The PDK used here is ASAP7 with modified .lib files: the timing, capacitance and power values were changed, while the .lef, .gds and wire RC files are unchanged. All results below are for the modified .lib, and differ from what the original PDK gives.

$ cat config.mk
export PLATFORM = asap7
export DESIGN_NAME = icache_fill_unit_flat
export DESIGN_NICKNAME = d
export VERILOG_FILES = /design/src/rtl/icache_fill_unit_if.sv /design/src/rtl/icache_fill_unit.sv /design/src/flat_wrapper.sv
export SDC_FILE = /design/constraint.sdc
export NUM_CORES = 2
export LEC_CHECK = 0
export ABC_AREA = 1
export BC_NLDM_LIB_FILES = /design/modified/asap7sc7p5t_AO_RVT_FF_nldm_211120.lib /design/modified/asap7sc7p5t_INVBUF_RVT_FF_nldm_220122.lib /design/modified/asap7sc7p5t_OA_RVT_FF_nldm_211120.lib /design/modified/asap7sc7p5t_SIMPLE_RVT_FF_nldm_211120.lib /design/modified/asap7sc7p5t_SEQ_RVT_FF_nldm_220123.lib
export BUFFER_PORTS_ARGS = -buffer_cell BUFx2_ASAP7_75t_R
export CAP_MARGIN = 20
export CORE_MARGIN = 0.5
export CORE_UTILIZATION = 42
export CORNER = BC
export DETAILED_ROUTE_END_ITERATION = 6
export GPL_TIMING_DRIVEN = 0
export PLACE_DENSITY = 0.64
export SYNTH_ARGS = -nofsm -noshare
export SYNTH_HDL_FRONTEND = slang
export SYNTH_SLANG_ARGS = --single-unit
$ cat constraint.sdc
# times in ps, capacitances in fF
create_clock -name clock -period 445 [get_ports clock]
set_clock_uncertainty 10 [all_clocks]
set_input_delay 89 -clock clock [delete_from_list [all_inputs] [get_ports clock]]
set_output_delay 89 -clock clock [all_outputs]
set_load 2 [all_outputs]
$ cat src/rtl/icache_fill_unit_if.sv
// Fetch-side and memory-controller-side signals of the instruction cache fill unit.
// The cache itself uses the master view; the fetch stage / memory controller side uses slave.
interface icache_fill_unit_if #(
  parameter int XLEN = 32
);
  logic [XLEN-1:0] proc2icache_addr;
  logic            proc2icache_valid;
  logic [63:0]     icache2proc_data;
  logic            icache2proc_valid;
  logic [1:0]      icache_command;
  logic [XLEN-1:0] icache_addr;
  logic            icache_is_miss;
  logic [3:0]      control2cache_response;
  logic            control2cache_response_which;
  logic [63:0]     control2cache_data;
  logic [3:0]      control2cache_tag;
  logic            control2cache_tag_which;

  modport master (
    input  proc2icache_addr,
    input  proc2icache_valid,
    output icache2proc_data,
    output icache2proc_valid,
    output icache_command,
    output icache_addr,
    output icache_is_miss,
    input  control2cache_response,
    input  control2cache_response_which,
    input  control2cache_data,
    input  control2cache_tag,
    input  control2cache_tag_which
  );

  modport slave (
    output proc2icache_addr,
    output proc2icache_valid,
    input  icache2proc_data,
    input  icache2proc_valid,
    input  icache_command,
    input  icache_addr,
    input  icache_is_miss,
    output control2cache_response,
    output control2cache_response_which,
    output control2cache_data,
    output control2cache_tag,
    output control2cache_tag_which
  );
endinterface

$ cat src/rtl/icache_fill_unit.sv
// Direct-mapped blocking instruction cache with a single-outstanding-miss fill engine.
// Hits return combinationally; a miss issues one BUS_LOAD, remembers the memory tag
// granted for it and writes the line when the ICACHE-owned data with that tag returns.
module icache_fill_unit #(
  parameter int NUM_LINES = 32,
  parameter int XLEN      = 32
) (
  input logic                clock,
  input logic                reset,
  icache_fill_unit_if.master bus
);
  localparam int IDX    = $clog2(NUM_LINES);
  localparam int LINE_W = XLEN - 3;
  localparam int TAG_W  = XLEN - IDX - 3;

  localparam logic [1:0] BUS_NONE = 2'd0;
  localparam logic [1:0] BUS_LOAD = 2'd1;
  localparam logic       ICACHE   = 1'b1;

  typedef enum logic [1:0] {S_IDLE, S_REQ, S_WAIT} state_t;

  state_t                state_q;
  logic [NUM_LINES-1:0]  valid_q;
  logic [TAG_W-1:0]      tag_q  [NUM_LINES];
  logic [63:0]           data_q [NUM_LINES];
  logic [LINE_W-1:0]     line_addr_q;
  logic [3:0]            mem_tag_q;
  logic [1:0]            cmd_q;
  logic [XLEN-1:0]       req_addr_q;

  logic [IDX-1:0]        cur_idx;
  logic [TAG_W-1:0]      cur_tag;
  logic [LINE_W-1:0]     cur_line;
  logic [IDX-1:0]        line_idx;
  logic [TAG_W-1:0]      line_tag;
  logic                  hit;
  logic                  miss;
  logic                  grant;
  logic                  data_match;
  logic                  fill_we;
  logic [2:0]            unused_offset;

  assign cur_idx       = bus.proc2icache_addr[IDX+2:3];
  assign cur_tag       = bus.proc2icache_addr[XLEN-1:IDX+3];
  assign cur_line      = bus.proc2icache_addr[XLEN-1:3];
  assign unused_offset = bus.proc2icache_addr[2:0];
  assign line_idx      = line_addr_q[IDX-1:0];
  assign line_tag      = line_addr_q[LINE_W-1:IDX];

  assign hit  = bus.proc2icache_valid & valid_q[cur_idx] & (tag_q[cur_idx] == cur_tag);
  assign miss = bus.proc2icache_valid & ~hit;

  // A grant or data beat only counts when it belongs to the instruction cache
  assign grant      = (bus.control2cache_response != 4'd0) &
                      (bus.control2cache_response_which == ICACHE);
  assign data_match = (bus.control2cache_tag != 4'd0) &
                      (bus.control2cache_tag_which == ICACHE) &
                      (bus.control2cache_tag == mem_tag_q);
  assign fill_we    = (state_q == S_WAIT) & data_match & ~reset;

  assign bus.icache2proc_valid = hit;
  assign bus.icache2proc_data  = hit ? data_q[cur_idx] : 64'd0;
  assign bus.icache_is_miss    = miss;
  assign bus.icache_command    = cmd_q;
  assign bus.icache_addr       = req_addr_q;

  // Fill FSM: tracks the single outstanding miss and drives the registered request outputs
  always_ff @(posedge clock) begin
    if (reset) begin
      state_q     <= S_IDLE;
      valid_q     <= '0;
      line_addr_q <= '0;
      mem_tag_q   <= '0;
      cmd_q       <= BUS_NONE;
      req_addr_q  <= '0;
    end else begin
      case (state_q)
        S_IDLE: begin
          if (miss) begin
            state_q     <= S_REQ;
            line_addr_q <= cur_line;
            cmd_q       <= BUS_LOAD;
            req_addr_q  <= {cur_line, 3'b000};
          end
        end
        S_REQ: begin
          if (grant) begin
            state_q    <= S_WAIT;
            mem_tag_q  <= bus.control2cache_response;
            cmd_q      <= BUS_NONE;
            req_addr_q <= '0;
          end else if (hit) begin
            // Fetch moved to a resident line before anything was granted
            state_q    <= S_IDLE;
            cmd_q      <= BUS_NONE;
            req_addr_q <= '0;
          end else if (miss && (cur_line != line_addr_q)) begin
            // Nothing outstanding yet, so chase the new fetch line
            line_addr_q <= cur_line;
            req_addr_q  <= {cur_line, 3'b000};
          end
        end
        S_WAIT: begin
          if (data_match) begin
            state_q           <= S_IDLE;
            valid_q[line_idx] <= 1'b1;
          end
        end
        default: begin
          state_q <= S_IDLE;
        end
      endcase
    end
  end

  // Line tag/data storage, written only when the awaited fill data arrives
  always_ff @(posedge clock) begin
    if (fill_we) begin
      tag_q[line_idx]  <= line_tag;
      data_q[line_idx] <= bus.control2cache_data;
    end
  end
endmodule

$ cat src/flat_wrapper.sv
// flat-port wrapper written by rule: the top's interface ports become plain ports
module icache_fill_unit_flat 
#(
  parameter int NUM_LINES = 32,
  parameter int XLEN      = 32
)
  (clock, reset, bus_proc2icache_addr, bus_proc2icache_valid, bus_icache2proc_data, bus_icache2proc_valid, bus_icache_command, bus_icache_addr, bus_icache_is_miss, bus_control2cache_response, bus_control2cache_response_which, bus_control2cache_data, bus_control2cache_tag, bus_control2cache_tag_which);
  icache_fill_unit_if #(.XLEN(XLEN)) bus_i ();
  input logic clock;
  input logic reset;
  input wire logic [$bits(bus_i.proc2icache_addr)-1:0] bus_proc2icache_addr;
  input wire logic [$bits(bus_i.proc2icache_valid)-1:0] bus_proc2icache_valid;
  output wire logic [$bits(bus_i.icache2proc_data)-1:0] bus_icache2proc_data;
  output wire logic [$bits(bus_i.icache2proc_valid)-1:0] bus_icache2proc_valid;
  output wire logic [$bits(bus_i.icache_command)-1:0] bus_icache_command;
  output wire logic [$bits(bus_i.icache_addr)-1:0] bus_icache_addr;
  output wire logic [$bits(bus_i.icache_is_miss)-1:0] bus_icache_is_miss;
  input wire logic [$bits(bus_i.control2cache_response)-1:0] bus_control2cache_response;
  input wire logic [$bits(bus_i.control2cache_response_which)-1:0] bus_control2cache_response_which;
  input wire logic [$bits(bus_i.control2cache_data)-1:0] bus_control2cache_data;
  input wire logic [$bits(bus_i.control2cache_tag)-1:0] bus_control2cache_tag;
  input wire logic [$bits(bus_i.control2cache_tag_which)-1:0] bus_control2cache_tag_which;
  assign bus_i.proc2icache_addr = bus_proc2icache_addr;
  assign bus_i.proc2icache_valid = bus_proc2icache_valid;
  assign bus_icache2proc_data = bus_i.icache2proc_data;
  assign bus_icache2proc_valid = bus_i.icache2proc_valid;
  assign bus_icache_command = bus_i.icache_command;
  assign bus_icache_addr = bus_i.icache_addr;
  assign bus_icache_is_miss = bus_i.icache_is_miss;
  assign bus_i.control2cache_response = bus_control2cache_response;
  assign bus_i.control2cache_response_which = bus_control2cache_response_which;
  assign bus_i.control2cache_data = bus_control2cache_data;
  assign bus_i.control2cache_tag = bus_control2cache_tag;
  assign bus_i.control2cache_tag_which = bus_control2cache_tag_which;
  icache_fill_unit #(.NUM_LINES(NUM_LINES), .XLEN(XLEN)) u_core (.clock(clock), .reset(reset), .bus(bus_i));
endmodule
$ cat asap7_excerpts/config.mk
# Some lines of asap7/config.mk
# The design's config.mk overrides what is set with ?=.
export DONT_USE_CELLS          = *x1p*_ASAP7* *xp*_ASAP7*
export DONT_USE_CELLS          += SDF* ICG*
export IO_PLACER_H             ?= M4
export IO_PLACER_V             ?= M5
export PLACE_DENSITY ?= 0.60
export MIN_ROUTING_LAYER       ?= M2
export MIN_CLK_ROUTING_LAYER   ?= M4
export MAX_ROUTING_LAYER       ?= M7
$ cat asap7_excerpts/tech.lef
# Some lines of asap7/lef/asap7_tech_1x_201209.lef
LAYER M1
  TYPE ROUTING ;
  DIRECTION VERTICAL ;
  PITCH 0.036 ;
  WIDTH 0.018 ;
END M1
LAYER M2
  TYPE ROUTING ;
  DIRECTION HORIZONTAL ;
  WIDTH 0.018 ;
  PITCH 0.045 0.036 ;
END M2
LAYER M3
  TYPE ROUTING ;
  DIRECTION VERTICAL ;
  PITCH 0.036 ;
  WIDTH 0.018 ;
END M3
LAYER M4
  TYPE ROUTING ;
  DIRECTION HORIZONTAL ;
  PITCH 0.048 ;
  WIDTH 0.024 ;
END M4
LAYER M5
  TYPE ROUTING ;
  DIRECTION VERTICAL ;
  PITCH 0.048 ;
  WIDTH 0.024 ;
END M5
LAYER M6
  TYPE ROUTING ;
  DIRECTION HORIZONTAL ;
  PITCH 0.064 ;
  WIDTH 0.032 ;
END M6
LAYER M7
  TYPE ROUTING ;
  DIRECTION VERTICAL ;
  PITCH 0.064 ;
  WIDTH 0.032 ;
  TYPE ROUTING ;
  DIRECTION VERTICAL ;
END M7
# Some lines of asap7/lef/asap7sc7p5t_28_R_1x_220121a.lef
SITE asap7sc7p5t
  CLASS CORE ;
  SIZE 0.054 BY 0.270 ;
END asap7sc7p5t
$ cat asap7_excerpts/setRC.tcl
# Some lines of asap7/setRC.tcl
# Resistance in kohm and capacitance in fF, per um of wire. Final timing uses extracted values instead.
set_layer_rc -layer M2 -resistance 4.62311E-02 -capacitance 1.84542E-01
set_layer_rc -layer M3 -resistance 3.63251E-02 -capacitance 1.53955E-01
set_layer_rc -layer M4 -resistance 2.03083E-02 -capacitance 1.89434E-01
set_layer_rc -layer M5 -resistance 1.93005E-02 -capacitance 1.71593E-01
set_layer_rc -layer M6 -resistance 1.18619E-02 -capacitance 1.76146E-01
set_layer_rc -layer M7 -resistance 1.25311E-02 -capacitance 1.47030E-01
set_wire_rc -signal -resistance 3.23151E-02 -capacitance 1.73323E-01
set_wire_rc -clock -resistance 5.13971E-02 -capacitance 1.44549E-01
$ cat asap7_excerpts/modified/cells.lib
/* modified .lib: these are not the original PDK's values */
/* Excerpt of the modified library that the flow read. It holds, for a selection of cell families,
   the type with the most instances after synthesis. It also covers part of the worst setup path
   after synthesis. Some of that path's arcs have their delay table, with only the index points near
   the path's slews and loads. Of an arc's conditions, only those that set its delay on the path are
   kept. The other tables are samples, cut to their first index points. Units and nominal
   conditions, the same in each file, are given once. Other cells, attributes and tables are
   omitted. */
/* /design/modified/asap7sc7p5t_AO_RVT_FF_nldm_211120.lib (modified) */
library (asap7sc7p5t_AO_RVT_FF_nldm_211120) {
  delay_model : table_lookup;
  capacitive_load_unit (1,ff);
  leakage_power_unit : "1pW";
  time_unit : "1ps";
  voltage_unit : "1V";
  input_threshold_pct_fall : 50;
  input_threshold_pct_rise : 50;
  nom_voltage : 0.77;
  output_threshold_pct_fall : 50;
  output_threshold_pct_rise : 50;
  slew_lower_threshold_pct_fall : 10;
  slew_lower_threshold_pct_rise : 10;
  slew_upper_threshold_pct_fall : 90;
  slew_upper_threshold_pct_rise : 90;
  lu_table_template (delay_template_7x7_x1) {
    variable_1 : input_net_transition;
    variable_2 : total_output_net_capacitance;
  }
  power_lut_template (power_template_7x7_x1) {
    variable_1 : input_transition_time;
    variable_2 : total_output_net_capacitance;
  }
  cell (AO21x1_ASAP7_75t_R) {
    area : 0.08748;
    leakage_power () {
      value : 145.987;
    }
    pin (Y) {
      direction : output;
      function : "(A1 * A2) + (B)";
      internal_power () {
        related_pin : "B";
        when : "(!A1 * !A2)";
        rise_power (power_template_7x7_x1) {
          index_1 ("5, 10");
          index_2 ("0.72, 1.44");
          values ( \
            "0.0822116, 0.0860792", \
            "0.0782641, 0.0814466" \
          );
        }
      }
    }
    pin (A1) {
      direction : input;
      capacitance : 0.713009;
    }
    pin (A2) {
      direction : input;
      capacitance : 0.729299;
    }
    pin (B) {
      direction : input;
      capacitance : 0.729632;
    }
  }
  cell (AOI21x1_ASAP7_75t_R) {
    area : 0.11664;
    pin (Y) {
      direction : output;
      function : "(!A1 * !B) + (!A2 * !B)";
      timing () {
        related_pin : "B";
        timing_sense : negative_unate;
        timing_type : combinational;
        when : "(A1 * !A2)";
        cell_rise (delay_template_7x7_x1) {
          index_1 ("10, 20, 40, 80");
          index_2 ("1.44, 2.88");
          values ( \
            "10.3048, 13.817", \
            "13.0234, 16.8089", \
            "16.7516, 21.7105", \
            "21.6458, 28.1185" \
          );
        }
      }
    }
    pin (A1) {
      direction : input;
      capacitance : 1.42576;
    }
    pin (A2) {
      direction : input;
      capacitance : 1.25324;
    }
    pin (B) {
      direction : input;
      capacitance : 1.42786;
    }
  }
}
/* /design/modified/asap7sc7p5t_INVBUF_RVT_FF_nldm_220122.lib (modified) */
library (asap7sc7p5t_INVBUF_RVT_FF_nldm_211120) {
  lu_table_template (delay_template_7x7_x1) {
    variable_1 : input_net_transition;
    variable_2 : total_output_net_capacitance;
  }
  cell (BUFx2_ASAP7_75t_R) {
    area : 0.0729;
    leakage_power () {
      value : 171.348;
    }
    pin (Y) {
      direction : output;
      function : "A";
    }
    pin (A) {
      direction : input;
      capacitance : 0.628976;
    }
  }
  cell (BUFx4f_ASAP7_75t_R) {
    area : 0.11664;
    pin (Y) {
      direction : output;
      function : "A";
      timing () {
        related_pin : "A";
        timing_sense : positive_unate;
        timing_type : combinational;
        cell_rise (delay_template_7x7_x1) {
          index_1 ("5, 10");
          index_2 ("11.52, 23.04");
          values ( \
            "17.259, 24.4537", \
            "18.6627, 25.8531" \
          );
        }
      }
    }
    pin (A) {
      direction : input;
      capacitance : 1.18805;
    }
  }
  cell (INVx1_ASAP7_75t_R) {
    area : 0.04374;
    leakage_power () {
      value : 89.0422;
    }
    pin (Y) {
      direction : output;
      function : "!A";
    }
    pin (A) {
      direction : input;
      capacitance : 0.738413;
    }
  }
  cell (INVx3_ASAP7_75t_R) {
    area : 0.0729;
    pin (Y) {
      direction : output;
      function : "!A";
      timing () {
        related_pin : "A";
        timing_sense : negative_unate;
        timing_type : combinational;
        cell_rise (delay_template_7x7_x1) {
          index_1 ("5, 10");
          index_2 ("2.88, 5.76");
          values ( \
            "3.89924, 5.68485", \
            "4.9983, 6.86781" \
          );
        }
      }
    }
    pin (A) {
      direction : input;
      capacitance : 2.11621;
    }
  }
}
/* /design/modified/asap7sc7p5t_OA_RVT_FF_nldm_211120.lib (modified) */
library (asap7sc7p5t_OA_RVT_FF_nldm_211120) {
  lu_table_template (delay_template_7x7_x1) {
    variable_1 : input_net_transition;
    variable_2 : total_output_net_capacitance;
  }
  cell (OAI21x1_ASAP7_75t_R) {
    area : 0.11664;
    leakage_power () {
      value : 216.116;
    }
    pin (Y) {
      direction : output;
      function : "(!A1 * !A2) + (!B)";
      timing () {
        related_pin : "A2";
        timing_sense : negative_unate;
        timing_type : combinational;
        cell_rise (delay_template_7x7_x1) {
          index_1 ("5, 10, 20, 40");
          index_2 ("0.72, 1.44, 2.88, 5.76");
          values ( \
            "5.18329, 6.46027, 8.97199, 13.9576", \
            "5.98192, 7.27702, 9.79989, 14.7927", \
            "7.22316, 8.7025, 11.43, 16.4474", \
            "9.02333, 10.8298, 13.99, 19.5799" \
          );
        }
      }
    }
    pin (A1) {
      direction : input;
      capacitance : 1.48705;
    }
    pin (A2) {
      direction : input;
      capacitance : 1.2947;
    }
    pin (B) {
      direction : input;
      capacitance : 1.65467;
    }
  }
}
/* /design/modified/asap7sc7p5t_SIMPLE_RVT_FF_nldm_211120.lib (modified) */
library (asap7sc7p5t_SIMPLE_RVT_FF_nldm_250407) {
  lu_table_template (delay_template_7x7) {
    variable_1 : input_net_transition;
    variable_2 : total_output_net_capacitance;
  }
  power_lut_template (power_template_7x7) {
    variable_1 : input_transition_time;
    variable_2 : total_output_net_capacitance;
  }
  cell (AND3x1_ASAP7_75t_R) {
    area : 0.08748;
    cell_leakage_power : 169.588;
    leakage_power () {
      value : 169.588;
    }
    pin (Y) {
      direction : output;
      function : "(A * B * C)";
      timing () {
        related_pin : "B";
        timing_sense : positive_unate;
        timing_type : combinational;
        cell_rise (delay_template_7x7) {
          index_1 ("5, 10");
          index_2 ("0.72, 1.44");
          values ( \
            "12.2439, 14.1452", \
            "12.9346, 14.8304" \
          );
        }
      }
    }
    pin (A) {
      direction : input;
      capacitance : 0.699055;
    }
    pin (B) {
      direction : input;
      capacitance : 0.655318;
    }
    pin (C) {
      direction : input;
      capacitance : 0.690596;
    }
  }
  cell (NAND2x1_ASAP7_75t_R) {
    area : 0.08748;
    pin (Y) {
      direction : output;
      function : "(!A) + (!B)";
      timing () {
        related_pin : "A";
        timing_sense : negative_unate;
        timing_type : combinational;
        cell_fall (delay_template_7x7) {
          index_1 ("5, 10, 20");
          index_2 ("2.88, 5.76, 11.52");
          values ( \
            "8.89143, 14.003, 24.2094", \
            "9.82608, 14.9653, 25.1757", \
            "11.3932, 16.7318, 26.976" \
          );
        }
      }
    }
    pin (A) {
      direction : input;
      capacitance : 1.42425;
    }
    pin (B) {
      direction : input;
      capacitance : 1.42633;
    }
  }
  cell (NAND3x1_ASAP7_75t_R) {
    area : 0.16038;
    cell_leakage_power : 206.318;
    leakage_power () {
      value : 206.318;
    }
    pin (Y) {
      direction : output;
      function : "(!A) + (!B) + (!C)";
    }
    pin (A) {
      direction : input;
      capacitance : 1.8753;
    }
    pin (B) {
      direction : input;
      capacitance : 1.82419;
    }
    pin (C) {
      direction : input;
      capacitance : 1.7601;
    }
  }
  cell (NOR2x1_ASAP7_75t_R) {
    area : 0.08748;
    cell_leakage_power : 116.976;
    leakage_power () {
      value : 116.976;
    }
    pin (Y) {
      direction : output;
      function : "(!A * !B)";
      timing () {
        related_pin : "A";
        timing_sense : negative_unate;
        timing_type : combinational;
        cell_fall (delay_template_7x7) {
          index_1 ("5, 10, 20");
          index_2 ("0.72, 1.44, 2.88");
          values ( \
            "5.36424, 6.7382, 9.38969", \
            "6.52543, 7.91298, 10.5803", \
            "8.29175, 10.0507, 13.0006" \
          );
        }
      }
      internal_power () {
        related_pin : "B";
        rise_power (power_template_7x7) {
          index_1 ("5, 10, 20");
          index_2 ("0.72, 1.44, 2.88");
          values ( \
            "0.565294, 0.578358, 0.588865", \
            "0.550769, 0.561603, 0.57588", \
            "0.548202, 0.553699, 0.562805" \
          );
        }
      }
    }
    pin (A) {
      direction : input;
      capacitance : 1.15481;
    }
    pin (B) {
      direction : input;
      capacitance : 1.17044;
    }
  }
  cell (OR4x1_ASAP7_75t_R) {
    area : 0.10206;
    cell_leakage_power : 131.117;
    leakage_power () {
      value : 131.117;
    }
    pin (Y) {
      direction : output;
      function : "(A) + (B) + (C) + (D)";
      timing () {
        related_pin : "A";
        timing_sense : positive_unate;
        timing_type : combinational;
        cell_rise (delay_template_7x7) {
          index_1 ("5, 10");
          index_2 ("0.72, 1.44, 2.88");
          values ( \
            "11.4788, 13.8488, 18.2937", \
            "13.1189, 15.4918, 19.9497" \
          );
        }
      }
    }
    pin (A) {
      direction : input;
      capacitance : 0.768608;
    }
    pin (B) {
      direction : input;
      capacitance : 0.717965;
    }
    pin (C) {
      direction : input;
      capacitance : 0.716431;
    }
    pin (D) {
      direction : input;
      capacitance : 0.737618;
    }
  }
  cell (TIELOx1_ASAP7_75t_R) {
    area : 0.04374;
    cell_leakage_power : 3.18297;
    leakage_power () {
      value : 3.18297;
    }
    pin (L) {
      direction : output;
      function : "0";
    }
  }
  cell (XNOR2x2_ASAP7_75t_R) {
    area : 0.16038;
    cell_leakage_power : 214.567;
    leakage_power () {
      value : 214.567;
    }
    pin (Y) {
      direction : output;
      function : "(A * B) + (!A * !B)";
      timing () {
        related_pin : "A";
        timing_sense : non_unate;
        timing_type : combinational;
        cell_rise (delay_template_7x7) {
          index_1 ("5, 10, 20");
          index_2 ("1.44, 2.88, 5.76");
          values ( \
            "25.5044, 28.2933, 33.3004", \
            "26.9256, 29.7211, 34.7231", \
            "29.4129, 32.2048, 37.2198" \
          );
        }
      }
    }
    pin (A) {
      direction : input;
      capacitance : 1.17964;
    }
    pin (B) {
      direction : input;
      capacitance : 1.10563;
    }
  }
}
/* /design/modified/asap7sc7p5t_SEQ_RVT_FF_nldm_220123.lib (modified) */
library (asap7sc7p5t_SEQ_RVT_FF_nldm_220123) {
  lu_table_template (delay_template_7x7) {
    variable_1 : input_net_transition;
    variable_2 : total_output_net_capacitance;
  }
  power_lut_template (passive_power_template_7x1) {
    variable_1 : input_transition_time;
  }
  cell (DFFHQNx1_ASAP7_75t_R) {
    area : 0.2916;
    leakage_power () {
      value : 316.466;
    }
    pin (QN) {
      direction : output;
      function : "IQN";
      timing () {
        related_pin : "CLK";
        timing_sense : non_unate;
        timing_type : rising_edge;
        cell_rise (delay_template_7x7) {
          index_1 ("5, 10");
          index_2 ("0.72, 1.44, 2.88");
          values ( \
            "32.7423, 35.9736, 41.2569", \
            "34.268, 37.4607, 42.75" \
          );
        }
      }
    }
    pin (CLK) {
      direction : input;
      capacitance : 0.454149;
      internal_power () {
        when : "(!D * !QN)";
        fall_power (passive_power_template_7x1) {
          index_1 ("5, 10");
          values ( \
            "0.547454, 0.543034" \
          );
        }
      }
    }
    pin (D) {
      direction : input;
      capacitance : 0.540574;
    }
    ff (IQN,IQNN) {
      clocked_on : "CLK";
      next_state : "!D";
    }
  }
}
(results with the modified .lib)
* Use of the excerpt's cells after synthesis *
instances and area
  cell              number  total area (um^2)
  AO21x1            4,893   428.040
  NOR2x1            3,546   310.204
  DFFHQNx1          2,913   849.431
  BUFx2             1,416   103.226
  OAI21x1           996     116.173
  AND3x1            672     58.787
  INVx1             345     15.090
  NAND3x1           96      15.396
  AOI21x1           91      10.614
  NAND2x1           19      1.662
  BUFx4f            16      1.866
  XNOR2x2           14      2.245
  OR4x1             1       0.102
  INVx3             1       0.073
  TIELOx1           1       0.044
  other types (21)  414     46.248
  all cells         15,434  1,959.202

* Cell delays on the worst setup path before layout *
OpenSTA, ideal clock, no wires.

start of the path
  kind = input to output
  input arrival = 89.0 ps

arc by arc
  cell     arc    edge in and out  input transition (ps)  fanout  output load (fF)  arc delay (ps)
  BUFx6f   A->Y   fall->fall       0.0                    6       6.34              10.9
  INVx3    A->Y   fall->rise       8.0                    2       4.02              5.3
  BUFx12f  A->Y   rise->rise       7.1                    10      11.20             13.0
  BUFx12f  A->Y   rise->rise       9.4                    10      11.87             13.9
  BUFx4f   A->Y   rise->rise       9.8                    10      16.54             21.7
  OAI21x1  B->Y   rise->fall       25.6                   1       1.29              8.3
  OAI21x1  A2->Y  fall->rise       10.0                   1       1.12              6.7
  NOR2x1   A->Y   rise->fall       9.4                    1       1.29              7.5
  OAI21x1  A2->Y  fall->rise       8.7                    2       2.62              9.1
  NOR2x1   A->Y   rise->fall       14.5                   1       1.47              8.9
  OAI21x1  A1->Y  fall->rise       10.2                   1       1.65              7.9
  OAI21x1  B->Y   rise->fall       10.9                   1       1.15              6.1
  NOR2x1   A->Y   fall->rise       7.3                    1       0.66              5.6
  AND3x1   B->Y   rise->rise       6.2                    1       1.42              14.3
  NAND2x1  A->Y   rise->fall       9.6                    3       3.76              11.3
  NOR2x1   B->Y   fall->rise       17.4                   7       4.92              16.1
  INVx1    A->Y   rise->fall       25.2                   5       4.74              13.9
  BUFx2    A->Y   fall->fall       19.1                   10      14.25             31.3
  AOI21x1  B->Y   fall->rise       34.9                   1       2.00              17.6

at the end point
  arrival = 318.3 ps
  required time = 346.0 ps
  path slack = 27.7 ps

(results with the modified .lib)
==> impl_results.md <==
* M3 wire len at 37000 um
* Final nets at 16200
* Hold Crit Class: input port to flip-flop
* 1st-iter DRT viols at 3505
* Flop2flop setup slack at 81 ps
* CTS tree: built
* Pins Over Slew Limit at 0
* Detailed Place HPWL at 58200 um
* Fin crit share at 112%
* Root Buffer: BUFx16f
* Crit path from: bus_proc2icache_addr[6]
* Nature of the critical path startpoint: input port
* DR WL/cell at 4.64 um
* CP max FO at 10
* Cell Area, Synth at 1960 sq um
* Finished layout cell area at 2120 sq um
* Hold Startpoint: bus_control2cache_data[9]
* Reg-to-reg endpoint: u_core.data_q[8][44]
* P&R area growth vs syn at 8.00%
* Area of the core at 4640 sq um
* Avg Inst Size Synth at 0.127 sq um
* Die width at 69.3 um
* Post-synth top area share at 43.4%
* Sequential area share after synthesis at 43.4%
* Final Hold Viols at 0
* Detail Route Antenna Nets at 0
* Final Routed Wirelength at 78600 um
* Worst endpoint required time at 346 ps
* Fmax at 2.00 GHz
* Height of the die at 69.3 um
* TNS Setup at -2739 ps
* Area contributors post-synth: DFFHQNx1 43%, AO21x1 22%, NOR2x1 16%
* DRC viols at 0
* Largest net degree at the start of global routing at 29
* IO Pins at 209
* Mean number of vias per cell at 9.42
* Share of layout cells above drive strength 1 at 15.9%
* CTS sink count at 2913
* RSZ-0062 raised after global routing: true
* Async SR Flop Fraction at 0%
* Number of port buffers at 186
* CP Capture Point: bus_icache2proc_data[59]
* Status: complete, but fails checks
* VDD IR max at 6.21 mV
* Mapped Cells at 15400
* Critical path class: input port to primary output
* Clock slew at reported path FFs at 20 ps
* Cell with the most instances after synthesis: AO21x1
* Slew HR at 55.0%
* Tot GR Track Use at 18.6%
* Placed instance area at 2000 sq um
* FF+latch count, synth at 2913
* M4 wire length at 11400 um
* Hold_ws at 16.3 ps
* M2 wire length at 25200 um
* FF-to-FF Start: u_core.mem_tag_q[3]
* Measured slew at the worst slew-check pin at 144 ps
* Fill cell count at 23500
* Setup violations, final at 66
* Maximum clock path buffer count at 4
* Leakage at 2840 nW
* R2R depth at 13
* CTS HTree Levels at 4
* First-pass GRT wire length at 100000 um
* Period minus WS final at 500 ps
* Die footprint at 4800 sq um
* Synth unique cells at 36
* Initial core utilization at 42.2%
* Vias in the first global route at 125000
* Crit path DAT at 401 ps
* Clock Latency Late Sink at 101 ps
* Max-cap viol count at 0
* Failing checks: negative setup slack
* Vias at 160000
* Main synth FF type: DFFHQNx1
* GRT overflow at 0
* TritonRoute pass-1 iters at 6
* Final WS setup at -54.6 ps
* CTS buffer count at 143
* Synth warn at 1
* Rows at 252
* PwrDens at 8920 nW/um^2
* Final Wtd Congestion at 0.682
* CP Capture Type: primary output
* Yosys top cell by area: DFFHQNx1
* N_diodes at 0
* Post-synth top cells: 4893 x AO21x1, 3546 x NOR2x1, 2913 x DFFHQNx1
[report_power, final]
group | switching [mW] | total [mW] | internal, mW
combinational | 1.75 | 2.60 | 0.852
sequential | 0.0527 | 7.50 | 7.44
clock | 3.50 | 8.78 | 5.28
total | 5.30 | 18.9 | 13.6
[sequential cells by signal (all words and copies together) (netlist names)]
signal                     count
u_core.data_q               2048
u_core.line_addr_q            29
u_core.tag_q                 768
u_core.valid_q                32
u_core.mem_tag_q               4
u_core.bus.icache_command      1
u_core.bus.icache_addr        29
u_core.state_q                 2
[what timing repair did]
item | 4_1_cts | 5_1_grt
hold buffers | 191 | 0
setup buffers | 63 | 32
hold endpoints to repair | 191 | 0
pin swaps | 46 | 24
gates cloned | 13 | 8
gates resized for setup | 539 | 102
setup endpoints to repair | 66 | 66
[worst min-delay path by stage]
stage | cells past startpoint | slack (ps) | end
after floorplan | 3 | 27 | u_core.valid_q[11]
after global placement | 3 | 30 | u_core.valid_q[11]
after detailed placement | 3 | 31 | u_core.valid_q[11]
after CTS | 4 | 0.2 | u_core.data_q[1][38]
after global routing | 3 | 11 | u_core.data_q[1][7]
final | 3 | 16 | u_core.data_q[0][9]
[layout make-up]
| class | instances | area (sq um) | share of cell area (%) |
|---|---|---|---|
| buffer | 1581 | 140 | 6.63 |
| clock buffer | 193 | 68.1 | 3.22 |
| clock inverter | 55 | 4.96 | 0.234 |
| inverter | 349 | 15.5 | 0.732 |
| multi-input combinational | 10600 | 975 | 46.1 |
| sequential | 2913 | 849 | 40.1 |
| tap | 758 | 22.1 | 1.04 |
| tie | 4 | 0.175 | 0.00827 |
| timing repair buffer | 493 | 40.4 | 1.91 |
[metal layers]
metal / GRT usage [%] / up-vias / share of wire, %
M1: - / 52800 / -
M5: 6.67 / 130 / 5.8
M6: 0.186 / 40 / 0.20
M3: 37.5 / 14900 / 47
M4: 6.45 / 2007 / 15
M2: 40.1 / 89700 / 32
M7: 0.575 / - / 0.37
[placed cells by master (no fill, tap or decap), types with 8 or more instances in the layout]
master / netlist / final
NOR2x1: 3546 / 3538
BUFx12f: 3 / 84
AOI211x1: 20 / 20
BUFx3: 101 / 216
INVx1: 345 / 343
OAI21x1: 996 / 996
NAND2x1: 19 / 17
AND3x1: 672 / 667
DFFHQNx1: 2913 / 2913
BUFx6f: 21 / 85
OA221x2: 9 / 9
NOR2x2: 1 / 9
INVx2: 3 / 24
NAND3x1: 96 / 96
BUFx4: 21 / 30
AND2x2: 54 / 54
XNOR2x2: 14 / 14
BUFx8: 0 / 17
AOI21x1: 91 / 91
BUFx24: 0 / 132
INVx3: 1 / 22
XOR2x2: 14 / 14
AO21x1: 4893 / 4893
NOR3x1: 8 / 8
OA21x2: 127 / 127
BUFx16f: 0 / 17
BUFx4f: 16 / 58
BUFx2: 1416 / 1620
[metrics by stage]
step / power (mW) / std cells / setup WS, ps / utilization [%]
2_1_floorplan: 9.46 / 15400 / 27.7 / -
3_3_place_gp: 10.1 / 16400 / -151 / 43.0
3_5_place_dp: 10.1 / 16400 / -152 / 43.0
4_1_cts: 18.7 / 16900 / -33.4 / 45.4
5_1_grt: 19.1 / 16900 / -47.0 / 45.6
6_report: 18.9 / 16900 / -54.6 / 45.6
[cells by family (layout without fill, tap and decap cells)]
family                    Yosys count  in the layout  share of synthesized area, %
xor gates and xnor gates           28             28                         0.229
other                               1              4                       0.00223
buffers and inverters            1930           2671                          6.92
AOI/OAI and AO/OA                6154           6154                          29.4
and+or+nand+nor                  4408           4408                          20.1
DFF                              2913           2913                          43.4
[critical path, cell delays in order]
cell and delay [ps]:
BUFx3 16, BUFx3 29, BUFx4f 35, OAI21x1 20
NOR2x1 10, OAI21x1 9, AND3x4 16, AND3x4 16
NAND2x2 8, NOR2x2 12, BUFx6f 16, INVx8 6
BUFx12f 17, AOI21x1 20, BUFx3 18
Note: power is estimated with default switching activity, not from simulation.
